===== config.mk =====
export PLATFORM = asap7
export DESIGN_NAME = dreg_alu_sequencer_flat
export DESIGN_NICKNAME = d
export VERILOG_FILES = /design/src/rtl/dreg_alu_sequencer_pkg.sv /design/src/rtl/dreg_alu_sequencer_if.sv /design/src/rtl/dreg_alu_sequencer_ccr_flags.sv /design/src/rtl/dreg_alu_sequencer.sv /design/src/flat_wrapper.sv
export SDC_FILE = /design/constraint.sdc
export NUM_CORES = 1
export LEC_CHECK = 0
export BUFFER_PORTS_ARGS = -buffer_cell BUFx2_ASAP7_75t_R
export CAP_MARGIN = 20
export CORE_MARGIN = 3
export CORE_UTILIZATION = 49
export CORNER = BC
export DETAILED_ROUTE_END_ITERATION = 10
export PLACE_DENSITY = 0.78
export SYNTH_ARGS = -nofsm -noshare
export SYNTH_HDL_FRONTEND = slang
export SYNTH_HIERARCHICAL = 1
export SYNTH_MINIMUM_KEEP_SIZE = 0
export SYNTH_SLANG_ARGS = --single-unit

===== constraint.sdc =====
# times in ps, capacitances in fF
create_clock -name CLK -period 150 [get_ports CLK]
set_clock_uncertainty 5 [all_clocks]
set_input_delay 15 -clock CLK [delete_from_list [all_inputs] [get_ports CLK]]
set_output_delay 15 -clock CLK [all_outputs]
set_load 3 [all_outputs]

===== src/rtl/dreg_alu_sequencer_pkg.sv =====
// Shared encodings for the data-register ALU sequencer: ALU ops, operand sizes,
// sequencer states and condition-code bit positions.
package v68k_pkg;

    typedef enum logic [1:0] {
        OP_ADD = 2'b00,
        OP_SUB = 2'b01,
        OP_AND = 2'b10,
        OP_OR  = 2'b11
    } op_e;

    typedef enum logic [1:0] {
        SZ_BYTE = 2'b00,
        SZ_WORD = 2'b01,
        SZ_LONG = 2'b10
    } size_e;

    typedef enum logic [2:0] {
        ST_IDLE,
        ST_READ,
        ST_LO,
        ST_HI,
        ST_WRITE
    } state_e;

    localparam int CCR_C = 0;
    localparam int CCR_V = 1;
    localparam int CCR_Z = 2;
    localparam int CCR_N = 3;
    localparam int CCR_X = 4;

    // Both 10 and 11 on the request size field mean long.
    function automatic size_e decode_size(input logic [1:0] raw);
        return raw[1] ? SZ_LONG : size_e'(raw);
    endfunction

endpackage


===== src/rtl/dreg_alu_sequencer_if.sv =====
// Request, register-file and ALU signals of the sequencer; master is the
// sequencer itself, slave is the decoder / register file / ALU side.
interface dreg_alu_sequencer_if;
    logic        req_valid;
    logic        req_ready;
    logic [1:0]  req_op;
    logic [1:0]  req_size;
    logic [2:0]  req_src;
    logic [2:0]  req_dst;
    logic [2:0]  dreg_sel_a;
    logic [2:0]  dreg_sel_b;
    logic        dreg_set;
    logic [31:0] dreg_data;
    logic [31:0] data_out_a;
    logic [31:0] data_out_b;
    logic [15:0] alu_a;
    logic [15:0] alu_b;
    logic [1:0]  alu_op;
    logic        alu_cin;
    logic [15:0] alu_out;
    logic        alu_cout;
    logic        alu_vout;
    logic        done;
    logic [4:0]  ccr;

    modport master (
        input  req_valid, req_op, req_size, req_src, req_dst,
        input  data_out_a, data_out_b, alu_out, alu_cout, alu_vout,
        output req_ready, dreg_sel_a, dreg_sel_b, dreg_set, dreg_data,
        output alu_a, alu_b, alu_op, alu_cin, done, ccr
    );

    modport slave (
        output req_valid, req_op, req_size, req_src, req_dst,
        output data_out_a, data_out_b, alu_out, alu_cout, alu_vout,
        input  req_ready, dreg_sel_a, dreg_sel_b, dreg_set, dreg_data,
        input  alu_a, alu_b, alu_op, alu_cin, done, ccr
    );
endinterface


===== src/rtl/dreg_alu_sequencer_ccr_flags.sv =====
// Next condition codes {X,N,Z,V,C} from the size-truncated result and the
// final ALU carry/overflow; logic ops clear C/V and keep the old X.
module ccr_flags
    import v68k_pkg::*;
(
    input  logic [31:0] result_i,
    input  size_e       size_i,
    input  op_e         op_i,
    input  logic        carry_i,
    input  logic        overflow_i,
    input  logic        x_i,
    output logic [4:0]  ccr_o
);
    logic arith;

    always_comb begin
        ccr_o = '0;
        arith = (op_i == OP_ADD) || (op_i == OP_SUB);
        case (size_i)
            SZ_BYTE: begin
                ccr_o[CCR_N] = result_i[7];
                ccr_o[CCR_Z] = (result_i[7:0] == 8'h00);
            end
            SZ_WORD: begin
                ccr_o[CCR_N] = result_i[15];
                ccr_o[CCR_Z] = (result_i[15:0] == 16'h0000);
            end
            default: begin
                ccr_o[CCR_N] = result_i[31];
                ccr_o[CCR_Z] = (result_i == 32'h0000_0000);
            end
        endcase
        ccr_o[CCR_C] = arith & carry_i;
        ccr_o[CCR_V] = arith & overflow_i;
        ccr_o[CCR_X] = arith ? carry_i : x_i;
    end
endmodule


===== src/rtl/dreg_alu_sequencer.sv =====
// Register-to-register ADD/SUB/AND/OR sequencer over the 16-bit ALU; long runs two
// carry-chained passes. Define V68K_CCR_EN to build the condition-code logic.
module dreg_alu_sequencer
    import v68k_pkg::*;
(
    input  logic                 CLK,
    input  logic                 RESET,
    dreg_alu_sequencer_if.master bus
);
    state_e      state_q, state_d;
    size_e       size_q, size_d;
    logic [15:0] s_hi_q, s_hi_d;
    logic [31:8] d_q, d_d;
    logic [15:0] r_lo_q, r_lo_d;

    logic        req_ready_q, req_ready_d;
    logic [2:0]  sel_a_q, sel_a_d;
    logic [2:0]  sel_b_q, sel_b_d;
    logic        dreg_set_q, dreg_set_d;
    logic [31:0] dreg_data_q, dreg_data_d;
    logic [15:0] alu_a_q, alu_a_d;
    logic [15:0] alu_b_q, alu_b_d;
    logic [1:0]  alu_op_q, alu_op_d;
    logic        alu_cin_q, alu_cin_d;
    logic        done_q, done_d;

    always_ff @(posedge CLK or negedge RESET) begin
        if (!RESET) begin
            state_q     <= ST_IDLE;
            size_q      <= SZ_BYTE;
            s_hi_q      <= '0;
            d_q         <= '0;
            r_lo_q      <= '0;
            req_ready_q <= 1'b1;
            sel_a_q     <= '0;
            sel_b_q     <= '0;
            dreg_set_q  <= 1'b0;
            dreg_data_q <= '0;
            alu_a_q     <= '0;
            alu_b_q     <= '0;
            alu_op_q    <= '0;
            alu_cin_q   <= 1'b0;
            done_q      <= 1'b0;
        end else begin
            state_q     <= state_d;
            size_q      <= size_d;
            s_hi_q      <= s_hi_d;
            d_q         <= d_d;
            r_lo_q      <= r_lo_d;
            req_ready_q <= req_ready_d;
            sel_a_q     <= sel_a_d;
            sel_b_q     <= sel_b_d;
            dreg_set_q  <= dreg_set_d;
            dreg_data_q <= dreg_data_d;
            alu_a_q     <= alu_a_d;
            alu_b_q     <= alu_b_d;
            alu_op_q    <= alu_op_d;
            alu_cin_q   <= alu_cin_d;
            done_q      <= done_d;
        end
    end

    // Outputs are registered, so each state computes what the next state drives.
    // The read selects and alu_op double as the latched src/dst/op fields.
    always_comb begin
        state_d     = state_q;
        size_d      = size_q;
        s_hi_d      = s_hi_q;
        d_d         = d_q;
        r_lo_d      = r_lo_q;
        req_ready_d = 1'b0;
        sel_a_d     = sel_a_q;
        sel_b_d     = sel_b_q;
        dreg_set_d  = 1'b0;
        dreg_data_d = '0;
        alu_a_d     = '0;
        alu_b_d     = '0;
        alu_op_d    = alu_op_q;
        alu_cin_d   = 1'b0;
        done_d      = 1'b0;
        unique case (state_q)
            ST_IDLE: begin
                req_ready_d = 1'b1;
                if (bus.req_valid) begin
                    state_d     = ST_READ;
                    req_ready_d = 1'b0;
                    size_d      = decode_size(bus.req_size);
                    sel_a_d     = bus.req_src;
                    sel_b_d     = bus.req_dst;
                    alu_op_d    = bus.req_op;
                end
            end
            ST_READ: begin
                state_d = ST_LO;
                s_hi_d  = bus.data_out_a[31:16];
                d_d     = bus.data_out_b[31:8];
                if (size_q == SZ_BYTE) begin
                    alu_a_d = {bus.data_out_b[7:0], 8'h00};
                    alu_b_d = {bus.data_out_a[7:0], 8'h00};
                end else begin
                    alu_a_d = bus.data_out_b[15:0];
                    alu_b_d = bus.data_out_a[15:0];
                end
            end
            ST_LO: begin
                r_lo_d = bus.alu_out;
                if (size_q == SZ_LONG) begin
                    state_d   = ST_HI;
                    alu_a_d   = d_q[31:16];
                    alu_b_d   = s_hi_q;
                    alu_cin_d = bus.alu_cout;
                end else begin
                    state_d     = ST_WRITE;
                    dreg_set_d  = 1'b1;
                    done_d      = 1'b1;
                    dreg_data_d = (size_q == SZ_BYTE) ? {d_q[31:8], bus.alu_out[15:8]}
                                                      : {d_q[31:16], bus.alu_out};
                end
            end
            ST_HI: begin
                state_d     = ST_WRITE;
                dreg_set_d  = 1'b1;
                done_d      = 1'b1;
                dreg_data_d = {bus.alu_out, r_lo_q};
            end
            ST_WRITE: begin
                state_d     = ST_IDLE;
                req_ready_d = 1'b1;
            end
            default: state_d = ST_IDLE;
        endcase
    end

    assign bus.req_ready  = req_ready_q;
    assign bus.dreg_sel_a = sel_a_q;
    assign bus.dreg_sel_b = sel_b_q;
    assign bus.dreg_set   = dreg_set_q;
    assign bus.dreg_data  = dreg_data_q;
    assign bus.alu_a      = alu_a_q;
    assign bus.alu_b      = alu_b_q;
    assign bus.alu_op     = alu_op_q;
    assign bus.alu_cin    = alu_cin_q;
    assign bus.done       = done_q;

`ifdef V68K_CCR_EN
    logic        final_pass;
    logic [31:0] sized_result;
    logic [4:0]  ccr_next;
    logic [4:0]  ccr_q;

    // Flags are taken from the last ALU pass, landing together with the write.
    assign final_pass = ((state_q == ST_LO) && (size_q != SZ_LONG)) || (state_q == ST_HI);

    always_comb begin
        sized_result = {bus.alu_out, r_lo_q};
        case (size_q)
            SZ_BYTE: sized_result = {24'h0, bus.alu_out[15:8]};
            SZ_WORD: sized_result = {16'h0, bus.alu_out};
            default: sized_result = {bus.alu_out, r_lo_q};
        endcase
    end

    ccr_flags u_ccr_flags (
        .result_i   (sized_result),
        .size_i     (size_q),
        .op_i       (op_e'(alu_op_q)),
        .carry_i    (bus.alu_cout),
        .overflow_i (bus.alu_vout),
        .x_i        (ccr_q[CCR_X]),
        .ccr_o      (ccr_next)
    );

    always_ff @(posedge CLK or negedge RESET) begin
        if (!RESET) begin
            ccr_q <= '0;
        end else if (final_pass) begin
            ccr_q <= ccr_next;
        end
    end

    assign bus.ccr = ccr_q;
`else
    logic unused_vout;

    assign unused_vout = bus.alu_vout;
    assign bus.ccr     = '0;
`endif

endmodule

===== src/flat_wrapper.sv =====
// flat-port wrapper written by rule: the top's interface ports become plain ports
module dreg_alu_sequencer_flat import v68k_pkg::*;
  (CLK, RESET, bus_req_valid, bus_req_op, bus_req_size, bus_req_src, bus_req_dst, bus_data_out_a, bus_data_out_b, bus_alu_out, bus_alu_cout, bus_alu_vout, bus_req_ready, bus_dreg_sel_a, bus_dreg_sel_b, bus_dreg_set, bus_dreg_data, bus_alu_a, bus_alu_b, bus_alu_op, bus_alu_cin, bus_done, bus_ccr);
  dreg_alu_sequencer_if bus_i ();
  input  logic CLK;
  input  logic RESET;
  input wire logic [$bits(bus_i.req_valid)-1:0] bus_req_valid;
  input wire logic [$bits(bus_i.req_op)-1:0] bus_req_op;
  input wire logic [$bits(bus_i.req_size)-1:0] bus_req_size;
  input wire logic [$bits(bus_i.req_src)-1:0] bus_req_src;
  input wire logic [$bits(bus_i.req_dst)-1:0] bus_req_dst;
  input wire logic [$bits(bus_i.data_out_a)-1:0] bus_data_out_a;
  input wire logic [$bits(bus_i.data_out_b)-1:0] bus_data_out_b;
  input wire logic [$bits(bus_i.alu_out)-1:0] bus_alu_out;
  input wire logic [$bits(bus_i.alu_cout)-1:0] bus_alu_cout;
  input wire logic [$bits(bus_i.alu_vout)-1:0] bus_alu_vout;
  output wire logic [$bits(bus_i.req_ready)-1:0] bus_req_ready;
  output wire logic [$bits(bus_i.dreg_sel_a)-1:0] bus_dreg_sel_a;
  output wire logic [$bits(bus_i.dreg_sel_b)-1:0] bus_dreg_sel_b;
  output wire logic [$bits(bus_i.dreg_set)-1:0] bus_dreg_set;
  output wire logic [$bits(bus_i.dreg_data)-1:0] bus_dreg_data;
  output wire logic [$bits(bus_i.alu_a)-1:0] bus_alu_a;
  output wire logic [$bits(bus_i.alu_b)-1:0] bus_alu_b;
  output wire logic [$bits(bus_i.alu_op)-1:0] bus_alu_op;
  output wire logic [$bits(bus_i.alu_cin)-1:0] bus_alu_cin;
  output wire logic [$bits(bus_i.done)-1:0] bus_done;
  output wire logic [$bits(bus_i.ccr)-1:0] bus_ccr;
  assign bus_i.req_valid = bus_req_valid;
  assign bus_i.req_op = bus_req_op;
  assign bus_i.req_size = bus_req_size;
  assign bus_i.req_src = bus_req_src;
  assign bus_i.req_dst = bus_req_dst;
  assign bus_i.data_out_a = bus_data_out_a;
  assign bus_i.data_out_b = bus_data_out_b;
  assign bus_i.alu_out = bus_alu_out;
  assign bus_i.alu_cout = bus_alu_cout;
  assign bus_i.alu_vout = bus_alu_vout;
  assign bus_req_ready = bus_i.req_ready;
  assign bus_dreg_sel_a = bus_i.dreg_sel_a;
  assign bus_dreg_sel_b = bus_i.dreg_sel_b;
  assign bus_dreg_set = bus_i.dreg_set;
  assign bus_dreg_data = bus_i.dreg_data;
  assign bus_alu_a = bus_i.alu_a;
  assign bus_alu_b = bus_i.alu_b;
  assign bus_alu_op = bus_i.alu_op;
  assign bus_alu_cin = bus_i.alu_cin;
  assign bus_done = bus_i.done;
  assign bus_ccr = bus_i.ccr;
  dreg_alu_sequencer u_core (.CLK(CLK), .RESET(RESET), .bus(bus_i));
endmodule

==> results.cfg, run 1 <==
[cells_and_area]
finalInstanceArea_um2 = 147
diodes = 0
final_core_utilization_pct = 85.0
syn_to_final_growth_pct = 66.8
final_layout_size_suffix_gt1_share_pct = 56.3
final_net_count = 1331
num-fill-cells = 596

[power_and_ir_drop]
pwr_cell_area_nw_per_um2 = 50400
leakagePower_nw = 79.0
max-vdd-ir-drop_mv = 14.6
fin_total_pwr_mw = 7.43

[clock_network]
cts_bufs_inserted = 17
worst_setup_hold_path_clk_slew_ps = 12
cts-root-to-sink-buffers = 2
cts_tree = built
root_buffer = BUFx4
cts.sink_count = 136
clock_latency_ps = 63
htree_num_levels = 4

[timing]
finalHoldViolations = 0
period_share_pct = 117
fin_crit_ps = 176
setup_repair_after_global_routing_missed_its_margin = yes
maxSlewViolCount = 0
timing_worst_slew_pin_value_ps = 88.7
timing.final.setup_violations = 148
timing.slew.headroom_pct = 72.3
final.setup.worst_slack_ps = -25.8
timing.fmax_mhz = 5690
timing.setup.tns_ps = -2466

[logic_synthesis]
synth_xor_area_share_pct = 0
synth_top_cell_by_area = DFFASRHQNx1
postSynthRegisterBits = 136
synth_compound_gate_area_share_pct = 20.0
area_share_of_and_or_nand_nor_cells_after_synthesis_pct = 10.5
synth.cell_area_um2 = 88.4
yosys_top_cell_area_share_pct = 58.3
yosysUniqueCellTypes = 25
async_reset_ff_share_pct = 100
seq_total_area_yosys_pct = 58.3
synthCells = 585
ys.warnings.count = 33
synth.area.top_cells = DFFASRHQNx1 58%, AO21x1 8.2%, AO22x1 7.0%
synth.avg_cell_area_um2 = 0.151
largest_family_of_logic_cells_by_synthesized_area = compound AO/OA/AOI/OAI gates
yosysMostFrequentCell = DFFASRHQNx1
synth.cells.most_frequent = 136 x DFFASRHQNx1, 135 x INVx1, 83 x AO21x1, 49 x AND2x2, 47 x AO22x1
yosys.area_share.adder_pct = 0
dominantRegCellSynth = DFFASRHQNx1

[detailed_routing]
antenna_left = 0
routed_wire_length_per_instance_um = 2.50
drt_pre_antenna_iters = 4
postRouteWirelength_um = 3370
via_density_per_instance = 6.55
detail_route.iter0.violations = 165
vias = 8804
route.detailed.drc = 0

[setup_path]
worst_path_max_delay_cell = DFFASRHQNx1
worst_setup_path_category = reg2reg
startpoint_type = flip-flop
cp_cell_sequence = INVx2, AND3x4, BUFx24, AND2x4, AO21x1
crit_path_end_kind = flip-flop
critical_path_peak_fanout = 17
max_stage_delay_ps = 54
worst_flop_to_flop_path_startpoint = u_core/state_q[0]
critical_path_required_ps = 193
cp_data_arrival_time_ps = 219
crit_start = u_core/state_q[0]

[run]
cap_viol_max_count = 0

[floorplan]
top_level_ports = 176
floorplan.die.height_um = 19.4
floorplan.rows = 48
floorplan.die_area_um2 = 378
die_w_um = 19.4
initial_core_util_pct = 50.9
core_area_um2 = 174

[outcome]
violations = negative setup slack
run_status = complete, but fails checks

[min_path]
hp-class = in2async

[grt]
grt_max_degree = 44
grt.total_usage_pct = 8.80
grt.overflow.total = 0
grt_pass1_vias = 7594
grt_first_pass_wirelength_um = 4180

[place]
portBuffers = 169
place.gp.congestion = 0.568
instance_area_after_placement_um2 = 112
hpwlAfterDp_um = 1820
## cell usage in the layout, fill, tap and decap left out, types with 6 or more instances in the layout
cell	instances
BUFx2	401
DFFASRHQNx1	136
TIEHIx1	136
INVx1	135
BUFx3	95
AO21x1	83
AND2x4	39
AO22x2	37
AND3x1	25
BUFx6f	20
AO22x1	19
BUFx10	16
NOR2x2	16
AO32x2	11
AND2x2	10
BUFx12f	9
AND3x4	7
INVx4	6
OA21x2	6
OR2x2	6
## what timing repair did
item,CTS,global route
setup buffers,5,9
hold endpoints to repair,269,83
endpoints found under the setup margin,144,204
resized for setup,57,116
cloned,8,10
hold buffers,207,94
pin swaps,28,15
## sequential cells by signal, indices dropped and copies added (netlist names)
| name | flops |
|---|---|
| u_core/r_lo_q | 16 |
| u_core/bus.alu_b | 16 |
| u_core/state_q | 3 |
| u_core/d_q | 24 |
| u_core/bus.req_ready | 1 |
| u_core/bus.dreg_sel_a | 3 |
| u_core/bus.dreg_sel_b | 3 |
| u_core/bus.dreg_data | 32 |
| u_core/s_hi_q | 16 |
| u_core/bus.alu_a | 16 |
| u_core/bus.done | 1 |
| u_core/bus.alu_cin | 1 |
| u_core/size_q | 2 |
| u_core/bus.alu_op | 2 |
## cell families (layout without fill, tap and decap cells)
logic type      Yosys count  after routing
flops                   136            136
simple gates            103            106
buf+inv                 180            699
compound gates          164            167
other cells               2            141
## worst max-delay path, delay by kind of cell (launching register included)
kind | cells | cell delay (ps)
DFF | 1 | 54
AOI/OAI and AO/OA | 1 | 12
and+or+nand+nor | 2 | 45
buffers and inverters | 2 | 33
## path summary, 6_finish.rpt
kind / end / slack, ps / cells after the start
max in group asynchronous: u_core/bus.alu_b[0] / 68 / 6
min reg2reg: u_core/bus.alu_b[4] / 42 / 2
max: u_core/s_hi_q[1] / -26 / 5
max reg2reg: u_core/s_hi_q[1] / -26 / 5
min: u_core/r_lo_q[1] / 2 / 5
min in group CLK: u_core/bus.alu_a[7] / 3 / 5
## layout make-up
| cell class | count | area, µm² | area share (%) |
|---|---|---|---|
| Clock buffer | 21 | 4.08 | 2.77 |
| Inverter | 139 | 6.17 | 4.18 |
| Tie cell | 141 | 6.17 | 4.18 |
| Clock inverter | 11 | 1.24 | 0.840 |
| Tap cell | 96 | 2.80 | 1.90 |
| Sequential cell | 136 | 51.6 | 35.0 |
| Timing Repair Buffer | 528 | 43.7 | 29.7 |
| Multi-Input combinational cell | 273 | 31.7 | 21.5 |
## power by group
group	internal (mW)	switching, mW
clock	0.805	0.616
sequential	1.95	0.261
combinational	1.98	1.83
total	4.73	2.70
## layer usage
metal | GRT usage (%) | wire length (µm) | up-vias
M1 | - | - | 3042
M2 | 15.0 | 836 | 4630
M3 | 18.4 | 1730 | 947
M4 | 5.46 | 554 | 183
M5 | 4.13 | 242 | 2
M6 | 0.158 | 0 | 0
M7 | 0 | 0 | -
## through the flow
| stage | std cells | setup slack [ps] | hold slack, ps |
|---|---|---|---|
| floorplan | 724 | -9.50 | -15.8 |
| global placement | 980 | -17.1 | 16.4 |
| detailed placement | 980 | -19.1 | 17.0 |
| CTS | 1232 | -18.8 | -27.1 |
| global route | 1345 | -27.1 | 0.468 |
| finish | 1345 | -25.8 | 2.38 |
No activity file was read; power rests on OpenSTA's default activity.
==> inputs of run 2 (changes only) <==
CORE_ASPECT_RATIO = 1.25   (was default)
==> results.cfg, run 2 (synthesis gave the netlist of run 1 again) <==
[outcome]
run_status = complete, but fails checks
violations = negative setup slack

[detailed_routing]
postRouteWirelength_um = 3750
wl_m4_um = 687
m2_length_um = 868
detailroute.wirelength.m3_um = 1910
detail_route.iter0.violations = 254
antenna_left = 0
vias = 9204
routed_wire_length_per_instance_um = 2.79
drt_pre_antenna_iters = 4
route.detailed.drc = 0
via_density_per_instance = 6.85

[setup_path]
startpoint_type = flip-flop
critical_path_peak_fanout = 6
critical_path_required_ps = 193
worst_setup_endpoint = u_core/size_q[0]
worst_flop_to_flop_path_startpoint = u_core/state_q[2]
worst_case_reg_to_reg_path_depth = 5
crit_path_end_kind = flip-flop
crit_start = u_core/state_q[2]
worst_setup_path_category = reg2reg
rr_endpoint = u_core/size_q[0]
cp_data_arrival_time_ps = 214
regToRegSetupSlack_ps = -22

[cells_and_area]
final_layout_size_suffix_gt1_share_pct = 54.1
syn_to_final_growth_pct = 65.7
largest_register_ffs = 32
diodes = 0
final_net_count = 1318
final_cell_mix = 405 x BUFx2, 136 x DFFASRHQNx1, 136 x TIEHIx1
num-fill-cells = 530
mostFrequentLayoutCell = BUFx2

[timing]
setup_repair_after_global_routing_missed_its_margin = yes
timing.fmax_mhz = 5830
fin_crit_ps = 172
timing.setup.tns_ps = -2374
final.setup.worst_slack_ps = -21.5
timing_worst_slew_pin_value_ps = 80.9
timing.slew.headroom_pct = 74.7
maxSlewViolCount = 0
period_share_pct = 114
finalHoldViolations = 0
timing.final.setup_violations = 156

[place]
portBuffers = 169
hpwlAfterDp_um = 1880
placement.setup.worst_slack_ps = -16.2
place.gp.congestion = 0.576

[clock_network]
cts-root-to-sink-buffers = 2
clock_latency_ps = 63
htree_num_levels = 4
cts_tree = built
worst_setup_hold_path_clk_slew_ps = 12
root_buffer = BUFx4
cts.sink_count = 136
cts_bufs_inserted = 17

[floorplan]
initial_core_util_pct = 50.6
core_area_um2 = 175
floorplan.die.height_um = 21.0
floorplan.rows = 54
top_level_ports = 176
die_w_um = 18.0
floorplan.die_area_um2 = 379

[power_and_ir_drop]
pwr_cell_area_nw_per_um2 = 51100
clockPowerShare_pct = 19.8
power.switching_mw = 2.76
switching_share_pct = 36.8
seq_power_share_pct = 29.3
cell_internal_pwr_mw = 4.73
logic_gate_share_of_total_power_pct = 50.9
leakagePower_nw = 77.6
max-vdd-ir-drop_mv = 15.2

[grt]
grt_max_degree = 54
grt.total_usage_pct = 9.19
grt.overflow.total = 0
grt_pass1_vias = 7310
grt_first_pass_wirelength_um = 4260

[min_path]
hp-class = in2reg

[run]
cap_viol_max_count = 0
[run 2: cell types whose count changed in the layout (fill, tap and decap cells not counted), sizes merged]
cell,delta
BUF,-12
OA21,-2
AND3,+1
[run 2: area by class of cell]
class	count	area (µm²)	area share, %
repair buffers	516	42.7	29.2
clock buffers	21	4.30	2.94
inverters	139	6.15	4.20
flip-flops and latches	136	51.6	35.2
well taps	108	3.15	2.15
multi-input cells	272	31.2	21.3
clock inverters	11	1.20	0.816
tie cells	141	6.17	4.21
[run 2: worst min path at each step]
stage                     slack (ps)               from  depth (start not counted)                       end
after floorplan                  -16              RESET                          0      u_core/bus.req_ready
after global placement            15              RESET                          1         u_core/s_hi_q[12]
after detailed placement          14              RESET                          1         u_core/s_hi_q[12]
after CTS                        -26  bus_data_out_a[8]                          3       u_core/bus.alu_b[8]
after global routing             0.4  bus_data_out_a[2]                          5       u_core/bus.alu_b[2]
final                              2     bus_alu_out[8]                          5  u_core/bus.dreg_data[24]
[run 2: per-layer routing]
layer | global-route usage [%] | share of wire [%] | vias to the layer above
M1 | - | - | 3014
M4 | 5.80 | 18 | 222
M7 | 0 | 0.027 | -
M5 | 3.73 | 7.6 | 8
M2 | 15.5 | 23 | 4712
M3 | 19.9 | 51 | 1246
M6 | 0 | 0.027 | 2
[run 2: repair_timing]
action                                  in CTS  in global routing
setup buffers                                3                  9
pin swaps                                   10                 17
endpoints found under the setup margin     143                191
cloned                                       8                 11
endpoints found under the hold margin      269                 76
hold buffers                               208                 84
resized for setup                           42                104
[run 2: power groups by stage]
stage / clock, mW / sequential (mW) / combinational [mW]
4_1_cts: 1.45 / 2.17 / 3.20
6_report: 1.48 / 2.20 / 3.81
3_3_place_gp: 0 / 2.18 / 2.83
5_1_grt: 1.51 / 2.21 / 3.89
2_1_floorplan: 0 / 2.16 / 2.24
3_5_place_dp: 0 / 2.19 / 2.86
[run 2: worst max-delay path, cell delays in order, from the launching register on]
cell and delay [ps]:
DFFASRHQNx1 46, BUFx3 21, AND4x1 30, BUFx6f 18
AND3x1 19, AO21x1 15
[run 2: metrics by stage]
step / hold slack [ps] / util (%) / std cells / total power [mW] / instance area, µm²
3_5_place_dp: 14.4 / 64.3 / 990 / 5.05 / 112
3_3_place_gp: 14.5 / 64.3 / 990 / 5.01 / 112
2_1_floorplan: -15.8 / - / 724 / 4.39 / 96.7
4_1_cts: -26.1 / 77.7 / 1241 / 6.82 / 136
5_1_grt: 0.421 / 83.8 / 1344 / 7.60 / 147
6_report: 1.71 / 83.8 / 1344 / 7.48 / 147
==> inputs of run 3 (changes only) <==
CAP_MARGIN = default   (was 20)
SYNTH_HIERARCHICAL = default   (was 1)
SYNTH_MINIMUM_KEEP_SIZE = default   (was 0)
==> results.cfg, run 3 <==
[outcome]
run_status = complete, but fails checks
violations = negative setup slack

[setup_path]
rr_endpoint = u_core.s_hi_q[13]
cp_data_arrival_time_ps = 217
regToRegSetupSlack_ps = -24
crit_path_end_kind = flip-flop
worst_case_reg_to_reg_path_depth = 5
critical_path_peak_fanout = 8
worst_flop_to_flop_path_startpoint = u_core.state_q[0]
critical_path_required_ps = 192
worst_setup_path_category = reg2reg
startpoint_type = flip-flop

[logic_synthesis]
ys.warnings.count = 1
dominantRegCellSynth = DFFASRHQNx1
yosys_top_cell_area_share_pct = 58.3
synth.cell_area_um2 = 88.5
synth.cells.most_frequent = 136 x DFFASRHQNx1, 136 x INVx1, 93 x AO21x1, 49 x AND2x2, 48 x AO22x1
synth_top_cell_by_area = DFFASRHQNx1
synth.avg_cell_area_um2 = 0.149
synthCells = 594
synth.area.top_cells = DFFASRHQNx1 58%, AO21x1 9.2%, AO22x1 7.1%
postSynthRegisterBits = 136
yosysUniqueCellTypes = 24
async_reset_ff_share_pct = 100
seq_total_area_yosys_pct = 58.3

[floorplan]
top_level_ports = 176
floorplan.die.height_um = 21.0
floorplan.die_area_um2 = 379
floorplan.rows = 54
initial_core_util_pct = 50.6
core_area_um2 = 175
die_w_um = 18.0

[power_and_ir_drop]
max-vdd-ir-drop_mv = 16.0
logic_gate_share_of_total_power_pct = 51.6
leakagePower_nw = 78.1
pwr_cell_area_nw_per_um2 = 52600
cell_internal_pwr_mw = 4.93
switching_share_pct = 36.2
clockPowerShare_pct = 19.1
power.switching_mw = 2.80
seq_power_share_pct = 29.3
fin_total_pwr_mw = 7.73

[grt]
grt.overflow.total = 0
grt.total_usage_pct = 8.99
grt_max_degree = 33
grt_pass1_vias = 7550
grt_first_pass_wirelength_um = 4200

[timing]
timing_worst_slew_pin_value_ps = 77.5
period_share_pct = 116
setup_repair_after_global_routing_missed_its_margin = yes
timing.final.setup_violations = 143
maxSlewViolCount = 0
timing.slew.headroom_pct = 75.8
fin_crit_ps = 174
finalHoldWorstSlack_ps = 1.49
timing.fmax_mhz = 5740
finalHoldViolations = 0
final.setup.worst_slack_ps = -24.2

[place]
hpwlAfterDp_um = 1860
dp_cells = 1001
placement.setup.worst_slack_ps = -16.2
portBuffers = 169
place.gp.congestion = 0.587

[clock_network]
cts_tree = built
worst_setup_hold_path_clk_slew_ps = 12
clock_latency_ps = 63
cts_bufs_inserted = 17
cts.sink_count = 136
htree_num_levels = 4
cts-root-to-sink-buffers = 2
root_buffer = BUFx4

[min_path]
min_delay_path_depth = 5
worst_hold_path.endpoint = u_core.r_lo_q[5]
worst_hold_startpoint = bus_alu_out[5]
hp-class = in2reg

[detailed_routing]
route.detailed.drc = 0
drt_pre_antenna_iters = 4
vias = 8705
routed_wire_length_per_instance_um = 2.52
postRouteWirelength_um = 3410
antenna_left = 0
via_density_per_instance = 6.43
detail_route.iter0.violations = 214

[cells_and_area]
mostFrequentLayoutCell = BUFx2
largest_register_ffs = 32
diodes = 0
final_cell_count_no_fill = 1354
final_layout_size_suffix_gt1_share_pct = 53.2
final_net_count = 1328
syn_to_final_growth_pct = 66.1
final_core_utilization_pct = 84.1
num-fill-cells = 603
final_cell_mix = 417 x BUFx2, 136 x DFFASRHQNx1, 136 x TIEHIx1

[run]
cap_viol_max_count = 0
run 3: cell types whose count changed after synthesis, moves of 2 or more:
cell,change
AO21x1,+10
AND3x1,+8
AO32x1,+9
AO32x2,-9
BUFx2,+5
AO22x2,-9
OR2x2,-2
BUFx3,-2
AO21x2,-2
BUFx4f,-2
run 3: how the worst max path moves through the flow:
stage	start	to	slack [ps]	cells after the start
after floorplan	u_core.state_q[1]	u_core.bus.alu_a[5]	-12	5
after global placement	u_core.state_q[0]	u_core.s_hi_q[2]	-14	5
after detailed placement	u_core.state_q[0]	u_core.s_hi_q[6]	-16	5
after CTS	u_core.state_q[0]	u_core.s_hi_q[6]	-13	5
after global routing	u_core.state_q[0]	u_core.s_hi_q[13]	-29	5
final	u_core.state_q[0]	u_core.s_hi_q[13]	-24	5
run 3: routing by layer:
layer	share of wire, %	global-route usage (%)	routed length, µm	vias up
M4	16	5.69	555	174
M2	24	14.8	812	4513
M6	0	0	0	4
M5	7.8	4.51	267	6
M3	52	19.1	1770	965
M7	0.029	0	1	-
M1	-	-	-	3043
run 3: final cells by class:
type / count / area [µm²] / area share (%)
inverters: 139 / 6.20 / 4.22
well taps: 108 / 3.15 / 2.14
clock buffers: 24 / 4.67 / 3.17
tie cells: 141 / 6.17 / 4.20
flip-flops and latches: 136 / 51.6 / 35.1
multi-input cells: 279 / 31.9 / 21.7
clock inverters: 8 / 0.685 / 0.466
repair buffers: 519 / 42.7 / 29.0
run 3: timing repair:
action | CTS | global route
setup buffers | 6 | 4
hold buffers | 211 | 83
hold endpoints to repair | 268 | 78
gates cloned | 12 | 5
endpoints found under the setup margin | 144 | 180
pin swaps | 22 | 24
gates resized for setup | 81 | 84
run 3: metrics by stage:
step	instance area [µm²]	TNS [ps]
detailed placement	112	-1155
global route	147	-2843
global placement	112	-993
finish	147	-2358
CTS	138	-1114
floorplan	97.0	-771
run 3: worst max-delay path, cell delays in order, from the launching register on:
cell and delay [ps]:
DFFASRHQNx1 57, INVx2 18, AND3x4 30, BUFx6f 18, AND2x4 15, AO21x1 12
run 3: power by group through the flow:
stage                     registers, mW  logic [mW]  clock network [mW]
after floorplan                    2.21        2.35                   0
after global placement             2.24        2.95                   0
after detailed placement           2.25        2.98                   0
after CTS                          2.24        3.52                1.46
after global routing               2.28        4.10                1.51
final                              2.26        3.99                1.48
run 3: cells by family after synthesis:
logic type      after synthesis  synth area share (%)
buf+inv                     182                  11.2
compound gates              164                  19.3
simple gates                110                  11.2
other cells                   2                0.0989
flops                       136                  58.3
